===== src/rtl/datapath_seq_pkg.sv =====
// -----------------------------------------------------------------------------
// datapath_seq_pkg
//   Shared types and constants for the self-sequencing datapath:
//   - state_t    : operation sequencer states
//   - alu_op_t   : ALU operation codes
//   - shift_t    : B-operand shifter codes
//   - VSEL_*     : one-hot writeback source selects
//   - ctrl_t     : decoded control fields captured with each operation
//   - vsel_onehot: true when a writeback select names exactly one source
// -----------------------------------------------------------------------------
package datapath_seq_pkg;

  typedef enum logic [2:0] {
    ST_IDLE  = 3'd0,
    ST_LOADA = 3'd1,
    ST_LOADB = 3'd2,
    ST_EXEC  = 3'd3,
    ST_WB    = 3'd4
  } state_t;

  typedef enum logic [1:0] {
    ALU_ADD = 2'b00,
    ALU_SUB = 2'b01,
    ALU_AND = 2'b10,
    ALU_MVN = 2'b11
  } alu_op_t;

  typedef enum logic [1:0] {
    SH_NONE = 2'b00,
    SH_LSL1 = 2'b01,
    SH_LSR1 = 2'b10,
    SH_ASR1 = 2'b11
  } shift_t;

  localparam logic [3:0] VSEL_MDATA = 4'b1000;
  localparam logic [3:0] VSEL_IMM8  = 4'b0100;
  localparam logic [3:0] VSEL_PC    = 4'b0010;
  localparam logic [3:0] VSEL_C     = 4'b0001;

  // Width-independent control fields of one operation.
  typedef struct packed {
    logic       asel;
    logic       bsel;
    shift_t     shift;
    alu_op_t    aluop;
    logic [3:0] vsel;
    logic       write;
    logic       loads;
  } ctrl_t;

  function automatic logic vsel_onehot(input logic [3:0] v);
    return (v != 4'b0000) && ((v & (v - 4'b0001)) == 4'b0000);
  endfunction

endpackage


===== src/rtl/datapath_seq_regfile.sv =====
// -----------------------------------------------------------------------------
// datapath_seq_regfile
//   NREG x W general register file, cleared by asynchronous reset.
//   One synchronous write port, two combinational read ports.
// Ports:
//   clk, reset          clock / async active-high reset
//   we, waddr, wdata    write port (written on the rising edge when we=1)
//   raddr_a -> rdata_a  read port A (combinational)
//   raddr_b -> rdata_b  read port B (combinational)
// -----------------------------------------------------------------------------
module datapath_seq_regfile
  import datapath_seq_pkg::*;
#(
  parameter int W    = 16,
  parameter int NREG = 8,
  localparam int RW  = $clog2(NREG)
) (
  input  logic          clk,
  input  logic          reset,
  input  logic          we,
  input  logic [RW-1:0] waddr,
  input  logic [W-1:0]  wdata,
  input  logic [RW-1:0] raddr_a,
  output logic [W-1:0]  rdata_a,
  input  logic [RW-1:0] raddr_b,
  output logic [W-1:0]  rdata_b
);

  logic [W-1:0] rf_q [NREG];

  // Each register is its own flop bank with a decoded write enable, so the
  // whole file can be cleared by the asynchronous reset.
  generate
    for (genvar gi = 0; gi < NREG; gi++) begin : g_reg
      logic [W-1:0] q_reg;

      always_ff @(posedge clk or posedge reset) begin
        if (reset) begin
          q_reg <= '0;
        end else if (we && (waddr == RW'(gi))) begin
          q_reg <= wdata;
        end
      end

      assign rf_q[gi] = q_reg;
    end
  endgenerate

  assign rdata_a = rf_q[raddr_a];
  assign rdata_b = rf_q[raddr_b];

endmodule


===== src/rtl/datapath_seq.sv =====
// -----------------------------------------------------------------------------
// datapath_seq
//   Self-sequencing datapath: register file, A/B/C operand registers, B-side
//   shifter, ALU, Z/V/N status flags and a 4-source writeback mux behind one
//   valid/ready operation handshake. Each accepted operation is captured in an
//   op register and stepped through LOADA -> LOADB -> EXEC -> WB (or straight
//   to WB when the writeback source is not C), then `done` pulses for a cycle.
// Ports:
//   clk, reset               clock / async active-high reset
//   op_valid, op_ready       operation handshake (accept when both high)
//   rn, rm, rd               A-source, B-source, destination registers
//   asel, bsel, shift, aluop operand selects, shifter and ALU op
//   vsel                     one-hot writeback source (mdata/imm8/pc/C)
//   write, loads             register write enable / flag update enable
//   mdata, sximm8, sximm5    external data and immediates
//   pc                       program counter (zero-extended on writeback)
//   done                     one-cycle completion pulse (WB state)
//   c, zout, vout, nout      C register and status flags
// -----------------------------------------------------------------------------
module datapath_seq
  import datapath_seq_pkg::*;
#(
  parameter int W    = 16,
  parameter int NREG = 8,
  parameter int PCW  = 8,
  localparam int RW  = $clog2(NREG)
) (
  input  logic           clk,
  input  logic           reset,
  input  logic           op_valid,
  output logic           op_ready,
  input  logic [RW-1:0]  rn,
  input  logic [RW-1:0]  rm,
  input  logic [RW-1:0]  rd,
  input  logic           asel,
  input  logic           bsel,
  input  logic [1:0]     shift,
  input  logic [1:0]     aluop,
  input  logic [3:0]     vsel,
  input  logic           write,
  input  logic           loads,
  input  logic [W-1:0]   mdata,
  input  logic [W-1:0]   sximm8,
  input  logic [W-1:0]   sximm5,
  input  logic [PCW-1:0] pc,
  output logic           done,
  output logic [W-1:0]   c,
  output logic           zout,
  output logic           vout,
  output logic           nout
);

  // ---------------------------------------------------------------------------
  // Declarations
  // ---------------------------------------------------------------------------
  state_t         state_reg, state_next;

  ctrl_t          ctrl_reg;
  logic [RW-1:0]  rn_reg, rm_reg, rd_reg;
  logic [W-1:0]   mdata_reg, imm8_reg, imm5_reg;
  logic [PCW-1:0] pc_reg;

  logic [W-1:0]   a_reg, b_reg, c_reg;
  logic           z_reg, v_reg, n_reg;

  logic           accept;
  logic           ld_a, ld_b, ld_c;

  logic [W-1:0]   rdata_a, rdata_b;
  logic [W-1:0]   b_shifted;
  logic [W-1:0]   ain, bin;
  logic [W-1:0]   alu_out;
  logic           alu_v;
  logic [W-1:0]   wb_data;
  logic           rf_we;

  assign accept = op_valid && op_ready;

  // ---------------------------------------------------------------------------
  // Sequencer: state register
  // ---------------------------------------------------------------------------
  always_ff @(posedge clk or posedge reset) begin
    if (reset) begin
      state_reg <= ST_IDLE;
    end else begin
      state_reg <= state_next;
    end
  end

  // ---------------------------------------------------------------------------
  // Sequencer: next state
  // Only a C writeback needs the ALU; every other select (including a
  // malformed, non-one-hot one) takes the short path straight to WB.
  // ---------------------------------------------------------------------------
  always_comb begin
    state_next = state_reg;
    unique case (state_reg)
      ST_IDLE:  if (accept) state_next = (vsel == VSEL_C) ? ST_LOADA : ST_WB;
      ST_LOADA: state_next = ST_LOADB;
      ST_LOADB: state_next = ST_EXEC;
      ST_EXEC:  state_next = ST_WB;
      ST_WB:    state_next = ST_IDLE;
      default:  state_next = ST_IDLE;
    endcase
  end

  // ---------------------------------------------------------------------------
  // Sequencer: outputs / datapath strobes
  // ---------------------------------------------------------------------------
  always_comb begin
    op_ready = 1'b0;
    done     = 1'b0;
    ld_a     = 1'b0;
    ld_b     = 1'b0;
    ld_c     = 1'b0;
    unique case (state_reg)
      ST_IDLE:  op_ready = 1'b1;
      ST_LOADA: ld_a     = 1'b1;
      ST_LOADB: ld_b     = 1'b1;
      ST_EXEC:  ld_c     = 1'b1;
      ST_WB:    done     = 1'b1;
      default:  ;
    endcase
  end

  // ---------------------------------------------------------------------------
  // Op register: every field and operand is frozen at acceptance so upstream
  // may move on immediately.
  // ---------------------------------------------------------------------------
  always_ff @(posedge clk or posedge reset) begin
    if (reset) begin
      ctrl_reg  <= '0;
      rn_reg    <= '0;
      rm_reg    <= '0;
      rd_reg    <= '0;
      mdata_reg <= '0;
      imm8_reg  <= '0;
      imm5_reg  <= '0;
      pc_reg    <= '0;
    end else if (accept) begin
      ctrl_reg.asel  <= asel;
      ctrl_reg.bsel  <= bsel;
      ctrl_reg.shift <= shift_t'(shift);
      ctrl_reg.aluop <= alu_op_t'(aluop);
      ctrl_reg.vsel  <= vsel;
      ctrl_reg.write <= write;
      ctrl_reg.loads <= loads;
      rn_reg         <= rn;
      rm_reg         <= rm;
      rd_reg         <= rd;
      mdata_reg      <= mdata;
      imm8_reg       <= sximm8;
      imm5_reg       <= sximm5;
      pc_reg         <= pc;
    end
  end

  // ---------------------------------------------------------------------------
  // Register file
  // ---------------------------------------------------------------------------
  datapath_seq_regfile #(
    .W    (W),
    .NREG (NREG)
  ) u_regfile (
    .clk     (clk),
    .reset   (reset),
    .we      (rf_we),
    .waddr   (rd_reg),
    .wdata   (wb_data),
    .raddr_a (rn_reg),
    .rdata_a (rdata_a),
    .raddr_b (rm_reg),
    .rdata_b (rdata_b)
  );

  // ---------------------------------------------------------------------------
  // A/B operand registers
  // ---------------------------------------------------------------------------
  always_ff @(posedge clk or posedge reset) begin
    if (reset) begin
      a_reg <= '0;
      b_reg <= '0;
    end else begin
      if (ld_a) a_reg <= rdata_a;
      if (ld_b) b_reg <= rdata_b;
    end
  end

  // ---------------------------------------------------------------------------
  // Shifter (acts on B only)
  // ---------------------------------------------------------------------------
  always_comb begin
    b_shifted = b_reg;
    unique case (ctrl_reg.shift)
      SH_NONE: b_shifted = b_reg;
      SH_LSL1: b_shifted = {b_reg[W-2:0], 1'b0};
      SH_LSR1: b_shifted = {1'b0, b_reg[W-1:1]};
      SH_ASR1: b_shifted = {b_reg[W-1], b_reg[W-1:1]};
      default: b_shifted = b_reg;
    endcase
  end

  assign ain = ctrl_reg.asel ? '0 : a_reg;
  assign bin = ctrl_reg.bsel ? imm5_reg : b_shifted;

  // ---------------------------------------------------------------------------
  // ALU. Overflow: ADD overflows when both operands share a sign the result
  // lacks; SUB overflows when the operand signs differ and the result sign
  // differs from A. Logical ops never overflow.
  // ---------------------------------------------------------------------------
  always_comb begin
    alu_out = '0;
    alu_v   = 1'b0;
    unique case (ctrl_reg.aluop)
      ALU_ADD: begin
        alu_out = ain + bin;
        alu_v   = (ain[W-1] == bin[W-1]) && (alu_out[W-1] != ain[W-1]);
      end
      ALU_SUB: begin
        alu_out = ain - bin;
        alu_v   = (ain[W-1] != bin[W-1]) && (alu_out[W-1] != ain[W-1]);
      end
      ALU_AND: alu_out = ain & bin;
      ALU_MVN: alu_out = ~bin;
      default: alu_out = '0;
    endcase
  end

  // ---------------------------------------------------------------------------
  // C register and status flags: only EXEC changes them, so they hold across
  // short-path operations and idle time.
  // ---------------------------------------------------------------------------
  always_ff @(posedge clk or posedge reset) begin
    if (reset) begin
      c_reg <= '0;
      z_reg <= 1'b0;
      v_reg <= 1'b0;
      n_reg <= 1'b0;
    end else if (ld_c) begin
      c_reg <= alu_out;
      if (ctrl_reg.loads) begin
        z_reg <= (alu_out == '0);
        v_reg <= alu_v;
        n_reg <= alu_out[W-1];
      end
    end
  end

  // ---------------------------------------------------------------------------
  // Writeback mux. A non-one-hot select produces no write at all.
  // ---------------------------------------------------------------------------
  always_comb begin
    wb_data = '0;
    case (ctrl_reg.vsel)
      VSEL_MDATA: wb_data = mdata_reg;
      VSEL_IMM8:  wb_data = imm8_reg;
      VSEL_PC:    wb_data = W'(pc_reg);
      VSEL_C:     wb_data = c_reg;
      default:    wb_data = '0;
    endcase
  end

  assign rf_we = done && ctrl_reg.write && vsel_onehot(ctrl_reg.vsel);

  assign c    = c_reg;
  assign zout = z_reg;
  assign vout = v_reg;
  assign nout = n_reg;

endmodule


===== config.mk =====
export PLATFORM = asap7
export DESIGN_NAME = datapath_seq
export DESIGN_NICKNAME = d
export VERILOG_FILES = /design/src/rtl/datapath_seq_pkg.sv /design/src/rtl/datapath_seq_regfile.sv /design/src/rtl/datapath_seq.sv
export SDC_FILE = /design/constraint.sdc
export NUM_CORES = 1
export LEC_CHECK = 0
export BUFFER_PORTS_ARGS = -buffer_cell BUFx2_ASAP7_75t_R
export CORE_MARGIN = 2
export CORE_UTILIZATION = 50
export CORNER = WC
export CTS_BUF_LIST = BUFx16f_ASAP7_75t_R
export DETAILED_ROUTE_END_ITERATION = 7
export HOLD_SLACK_MARGIN = 3.0
export PLACE_DENSITY = 0.69
export RECOVER_POWER = 100
export REMOVE_ABC_BUFFERS = 1
export SLEW_MARGIN = 0
export SYNTH_ARGS = -nofsm -noshare
export SYNTH_HDL_FRONTEND = slang
export SYNTH_SLANG_ARGS = --single-unit

===== constraint.sdc =====
# times in ps, capacitances in fF
create_clock -name clk -period 1780 [get_ports clk]
set_input_delay 178 -clock clk [delete_from_list [all_inputs] [get_ports clk]]
set_output_delay 178 -clock clk [all_outputs]
set_load 5 [all_outputs]

==> results of run 1 <==
## cells in the final DEF, fill, tap and decap left out, drive strengths merged
master,Yosys,layout
XOR2,8,8
XNOR2,14,14
MAJ,16,16
AO22,2,2
OR2,22,22
OAI21,7,7
DFFASRHQN,259,259
NAND3,5,5
AND5,4,4
OA22,11,11
OR4,6,6
AND4,14,14
AND2,59,59
TIEHI,1,259
OA222,10,10
AO32,8,8
NAND2,209,209
OA211,116,116
BUF,148,154
OR5,1,1
NOR3,4,4
AOI21,142,142
AOI22,4,4
AO31,1,1
AO21,168,168
INV,156,167
AO211,3,3
FA,2,2
OA21,138,138
AOI221,13,13
CKINVDC,0,1
NOR2,96,96
AND3,164,164
AO221,8,8
OR3,56,56
AOI211,10,10
## critical path, delay by kind of cell (launching register included)
kind | cells | cell delay, ps
flops | 1 | 171
compound gates | 4 | 264
buf+inv | 1 | 159
simple gates | 6 | 337
## worst max path at each step
stage | to | slack, ps | cells after the start
2_1_floorplan | a_reg[0] | 343 | 1
3_3_place_gp | zout | 892 | 14
3_5_place_dp | zout | 883 | 14
4_1_cts | zout | 884 | 11
5_1_grt | zout | 789 | 11
6_report | zout | 813 | 11
## stage by stage
stage               cells  area, um2   util  total power, uW  hold slack, ps
CTS                  2325        273  0.552              928            84.3
global route         2325        273  0.551              970            85.6
global placement     2296        267  0.539              816            83.1
finish               2325        273  0.551              937            83.1
detailed placement   2296        267  0.539              824            84.5
floorplan            1995        251      -              748            80.9
## per-layer routing
layer	global-route usage	share of wire	up-vias
M7	0	0	-
M6	0	0	0
M5	0.0216	0.034	2
M4	0.0260	0.12	172
M3	0.232	0.51	1356
M2	0.245	0.34	10800
M1	-	-	6801
## logic make-up (layout without fill, tap and decap cells)
| kind of cell | after synthesis | in the layout | share of synthesized area |
|---|---|---|---|
| fa+ha+maj | 18 | 18 | 0.00996 |
| flops | 259 | 259 | 0.390 |
| simple gates | 640 | 640 | 0.228 |
| xor+xnor | 22 | 22 | 0.0141 |
| compound gates | 641 | 641 | 0.283 |
| other cells | 1 | 259 | 0.000174 |
| buf+inv | 304 | 322 | 0.0746 |
## power groups by stage
stage / logic, uW / clock network (uW) / registers [uW]
detailed placement: 554 / 0 / 270
CTS: 555 / 106 / 267
global placement: 548 / 0 / 268
global route: 588 / 110 / 272
finish: 564 / 105 / 268
floorplan: 460 / 0 / 287
## final cells by class
| type | count | area (um2) | share of cell area |
|---|---|---|---|
| multi-input combinational | 1321 | 135 | 0.494 |
| clock inverter | 12 | 1.20 | 0.00438 |
| clock buffer | 17 | 5.45 | 0.0200 |
| inverter | 156 | 6.93 | 0.0254 |
| timing repair buffer | 137 | 10.1 | 0.0369 |
| tap | 164 | 4.78 | 0.0175 |
| tie | 259 | 11.3 | 0.0415 |
| sequential | 259 | 98.2 | 0.360 |
==> qor.csv, run 1 <==
metric;value;unit
hold_start;u_regfile.g_reg[7].q_reg[4];
syn_inst;1885;
synth_common_cells;DFFASRHQNx1 (259), NAND2x1 (209), AO21x1 (168);
cpMaxStageDelayCell;DFFASRHQNx1;
grt_max_degree;88;
yosys-top-cells-area;DFFASRHQNx1 (39%), NAND2x1 (7.3%), AOI21x1 (6.6%);
cts_tree;built;
clock-sinks;259;
vias_per_cell;8.24;
htreeDepth;1;
ys_warn_count;1;
grt_util_all_layers;0.108;
n_antenna_cell;0;
status;finished, violations left;
vias;19200;
drt-initial-drc-count;510;
fin_crit_sh;0.543;
endpoint_kind;register;
r2r_start;ctrl_reg[10];
routed-wl-m3;3310;um
first_global_vias;16800;
syn-cell-area;252;um2
setup_tns;0;ps
pwr-share-clk;0.112;
syn_area_per_cell;0.134;um2
layout_setup_ws;813;ps
cts_buffer_depth;3;
cp_common_cell;AND4x1;
wl_per_cell;2.79;um
path_clk_slew;21;ps
min_path_cells;1;
switching_share;0.440;
rrSetupSlack;813;ps
hpwl;4530;um
layout-drive-gt1-share;0.262;
grt_pass1_wl;9680;um
holdBufCountCts;0;
finalWeightedCongestion;0.590;
core;495;um2
slew_viol_final;571;
ant_nets;0;
die_h;26.4;um
tightest_slew;594;ps
yosysMostFrequentCell;DFFASRHQNx1;
nNetsFinal;2233;
p_switching;413;uW
cp_cell_sequence;INVx1 > AOI221x1 > NAND2x1 > AND2x2 > AND4x1 > AND3x1 > AO221x1 > OA22x2 > AND4x1 > AND5x1 > AO32x1;
drv_cap;0;
cellPowerDensity;3440;nW/um2
post-route-min-period;967;ps
pre_cts_ws;883;ps
p_leak;2.73;uW
die_w;26.4;um
fp-row-count;82;
worstPathMaxFanout;20;
m2_length;2200;um
hold_violations;0;
die-area;699;um2
synthArstFlopShare;1.00;
syn2layout_area_growth;8.31;%
fmaxAchievable;1030;MHz
p_int;522;uW
ios;101;
cp-startpoint;ctrl_reg[10];
ctsResizeCount;0;
start_util;0.509;
cp_data_required_time;1847;ps
violations;slew limit;
largest_reg_flops;128;
min_path_type;reg2reg;
insertion_delay;100;ps
rsz0062_at_grt;no;
startpoint_type;register;
cts_root_buf;BUFx16f;
drt_pass1_iterations;4;
wirelength;6490;um
power.share.sequential;0.285;
ys_seq_area_frac;0.390;
fill_cells;2653;
peakVddDrop;1.53;mV
critPathKind;reg2reg;
setup_viol;0;
yosysTopAreaCellShare;0.390;
rr_endpoint;zout;
arrival;1034;ps
synth_cell_types;44;
p_comb_frac;0.602;
m4_wirelength;758;um
finalClockSkew;10.9;ps
postCtsSetupBuffers;0;
cts_buffers;17;
grt-ovfl-total;0;
yosys.area.top_type;DFFASRHQNx1;
ys_ff_latch;259;
drc;0;
critPathMaxStageDelay;171;ps
worst_hold_path.endpoint;u_regfile.g_reg[7].q_reg[4];
r2r_cells;11;
maxSlewHeadroom;-0.856;
synthFlopType;DFFASRHQNx1;
port_buffers;100;
No activity file was read; power rests on OpenSTA's default activity.
==> inputs of run 2 (changes only) <==
--- a/config.mk
+++ b/config.mk
@@ -12,7 +12,7 @@
 export CTS_BUF_LIST = BUFx16f_ASAP7_75t_R
 export DETAILED_ROUTE_END_ITERATION = 7
 export HOLD_SLACK_MARGIN = 3.0
-export PLACE_DENSITY = 0.69
+export PLACE_DENSITY = 0.72
 export RECOVER_POWER = 100
 export REMOVE_ABC_BUFFERS = 1
 export SLEW_MARGIN = 0
==> constraint.sdc (replaced) <==
# times in ps, capacitances in fF
create_clock -name clk -period 805 [get_ports clk]
set_input_delay 80.5 -clock clk [delete_from_list [all_inputs] [get_ports clk]]
set_output_delay 80.5 -clock clk [all_outputs]
set_load 5 [all_outputs]
==> run 2 against run 1 <==
Clock power rose by 120%. Via count rose by 1.0%. Cell area rose by 0.87%. Power rose by 120%. Critical path depth rose by 3. Sequential power rose by 120%. Largest cell class unchanged. Routed wire length fell by 0.12%. First-iteration DRC count fell by 6.3%. Die area did not move. The run still ends with slew limit unresolved. Hold slack got worse by 70 ps. Combinational power rose by 120%. Critical path type unchanged.
==> qor.csv, run 2 (synthesis gave the netlist of run 1 again) <==
metric;value;unit;change
status;finished, violations left;;
violations;slew limit;;
layout_common_cells;DFFASRHQNx1 (259), TIEHIx1 (259), NAND2x1 (209);;
startpoint_type;register;;
slew_viol_final;341;;-40%
syn2layout_area_growth;9.25;%;
placed_area;268;um2;+0.51%
cts_tree;built;;
wirelength;6480;um;-0.12%
cts_buffers;17;;unchanged
holdBufCountCts;0;;unchanged
tightest_slew;687;ps;+92.9 ps
layout-drive-gt1-share;0.270;;+0.00715
rsz0062_at_grt;yes;;
cellPowerDensity;7570;nW/um2;+120%
die-area;699;um2;unchanged
maxSlewHeadroom;-1.15;;-0.290
min_path_type;in2reg;;
finalClockSkew;11.0;ps;+0.0475 ps
htreeDepth;1;;unchanged
switching_share;0.441;;+0.000848
nNetsFinal;2260;;+1.2%
insertion_delay;101;ps;about the same
vias_per_cell;8.23;;-0.16%
routed-wl-m3;3290;um;-0.72%
p_int;1160;uW;+120%
drt_pass1_iterations;4;;unchanged
p_leak;2.77;uW;+1.5%
port_buffers;100;;unchanged
start_util;0.509;;unchanged
p_comb_frac;0.602;;about the same
min_path_cells;2;;+1
cp_data_required_time;871;ps;-975 ps
grt_max_degree;78;;-11%
drv_cap;0;;unchanged
fin_crit_sh;0.990;;+0.447
p_switching;920;uW;+120%
path_clk_slew;23;ps;about the same
fmaxAchievable;1250;MHz;+21%
n_antenna_cell;0;;unchanged
ios;101;;unchanged
endpoint_kind;register;;
highest_layer;M6;;
critPathKind;reg2reg;;
fin_util;0.556;;+0.00480
wl_per_cell;2.75;um;-1.3%
post-route-min-period;797;ps;-170 ps
peakVddDrop;3.02;mV;+97%
cts_root_buf;BUFx16f;;
fp-row-count;82;;unchanged
pwr-share-clk;0.111;;about the same
finalWeightedCongestion;0.614;;+4.0%
first_global_vias;17100;;+1.7%
grt-ovfl-total;0;;unchanged
clock-sinks;259;;unchanged
cp_common_cell;OA211x2;;
die_h;26.4;um;unchanged
finalInstanceArea;275;um2;+0.87%
critPathMaxStageDelay;109;ps;-63 ps
cpMaxStageDelayCell;DFFASRHQNx1;;
core;495;um2;unchanged
instances_no_fill;2353;;+1.2%
drc;0;;unchanged
ant_nets;0;;unchanged
worstPathMaxFanout;15;;-25%
setup_viol;0;;unchanged
largest_reg_flops;128;;unchanged
grt_util_all_layers;0.107;;-0.00128
vias;19400;;+1.0%
cp_cell_sequence;BUFx3 > INVx4 > NAND2x1 > OA222x2 > BUFx2 > OR2x2 > AO32x1 > OA211x2 > OA211x2 > OA211x2 > AOI221x1 > AND3x1 > AND5x1 > AO32x1;;
m2_length;2200;um;about the same
place_inst;2313;;+0.74%
grt_pass1_wl;9650;um;-0.29%
drt-initial-drc-count;478;;-6.3%
r2r_cells;14;;+3
power.share.sequential;0.287;;+0.002
setup_tns;0;ps;unchanged
cts_buffer_depth;3;;unchanged
die_w;26.4;um;unchanged
cp_top_family;compound AO/OA/AOI/OAI gates;;
hold_violations;0;;unchanged
hpwl;4560;um;+0.63%
path_buf_inv;3;;+2
m4_wirelength;773;um;+2.0%
arrival;863;ps;-170 ps
crit_cells;14;;+3
## run 2: per-stage QoR
step | hold WS, ps | setup WS (ps) | power [uW]
2_1_floorplan | 80.9 | -534 | 1650
6_report | 13.4 | 7.89 | 2080
5_1_grt | 9.73 | -5.52 | 2150
3_5_place_dp | 84.1 | 13.1 | 1830
4_1_cts | 8.03 | 11.7 | 2060
3_3_place_gp | 83.5 | 22.9 | 1810
## run 2: layer usage
layer,global-route usage,vias up
M7,0,-
M6,0,0
M5,0.0212,2
M4,0.0281,144
M3,0.228,1384
M2,0.242,11000
M1,-,6857
## run 2: area by class of cell
class	count	area, um2
tie	259	11.3
inverter	156	6.94
sequential	259	98.2
clock inverter	13	1.20
fill	2563	220
clock buffer	17	5.45
timing repair buffer	164	12.4
tap	164	4.78
multi-input combinational	1321	135
## run 2: what timing repair did
action / 4_1_cts / 5_1_grt
gates resized for setup: 0 / 1
setup buffers: 0 / 9
endpoints found under the setup margin: 0 / 1
hold endpoints to repair: 0 / 0
## run 2: worst paths after layout
check | start | endpoint | slack, ps
max in group asynchronous | reset | u_regfile.g_reg[3].q_reg[6] | 149
min reg2reg | u_regfile.g_reg[7].q_reg[14] | u_regfile.g_reg[7].q_reg[14] | 84
max reg2reg | ctrl_reg[9] | zout | 8
max | ctrl_reg[9] | zout | 8
min in group asynchronous | reset | imm8_reg[1] | 167
min | sximm8[2] | imm8_reg[2] | 13
## run 2: power groups by stage
stage / clock network [uW] / registers, uW / logic (uW)
after global placement: 0 / 598 / 1210
after CTS: 233 / 595 / 1230
final: 232 / 598 / 1250
after detailed placement: 0 / 600 / 1230
after floorplan: 0 / 635 / 1020
after global routing: 242 / 606 / 1300
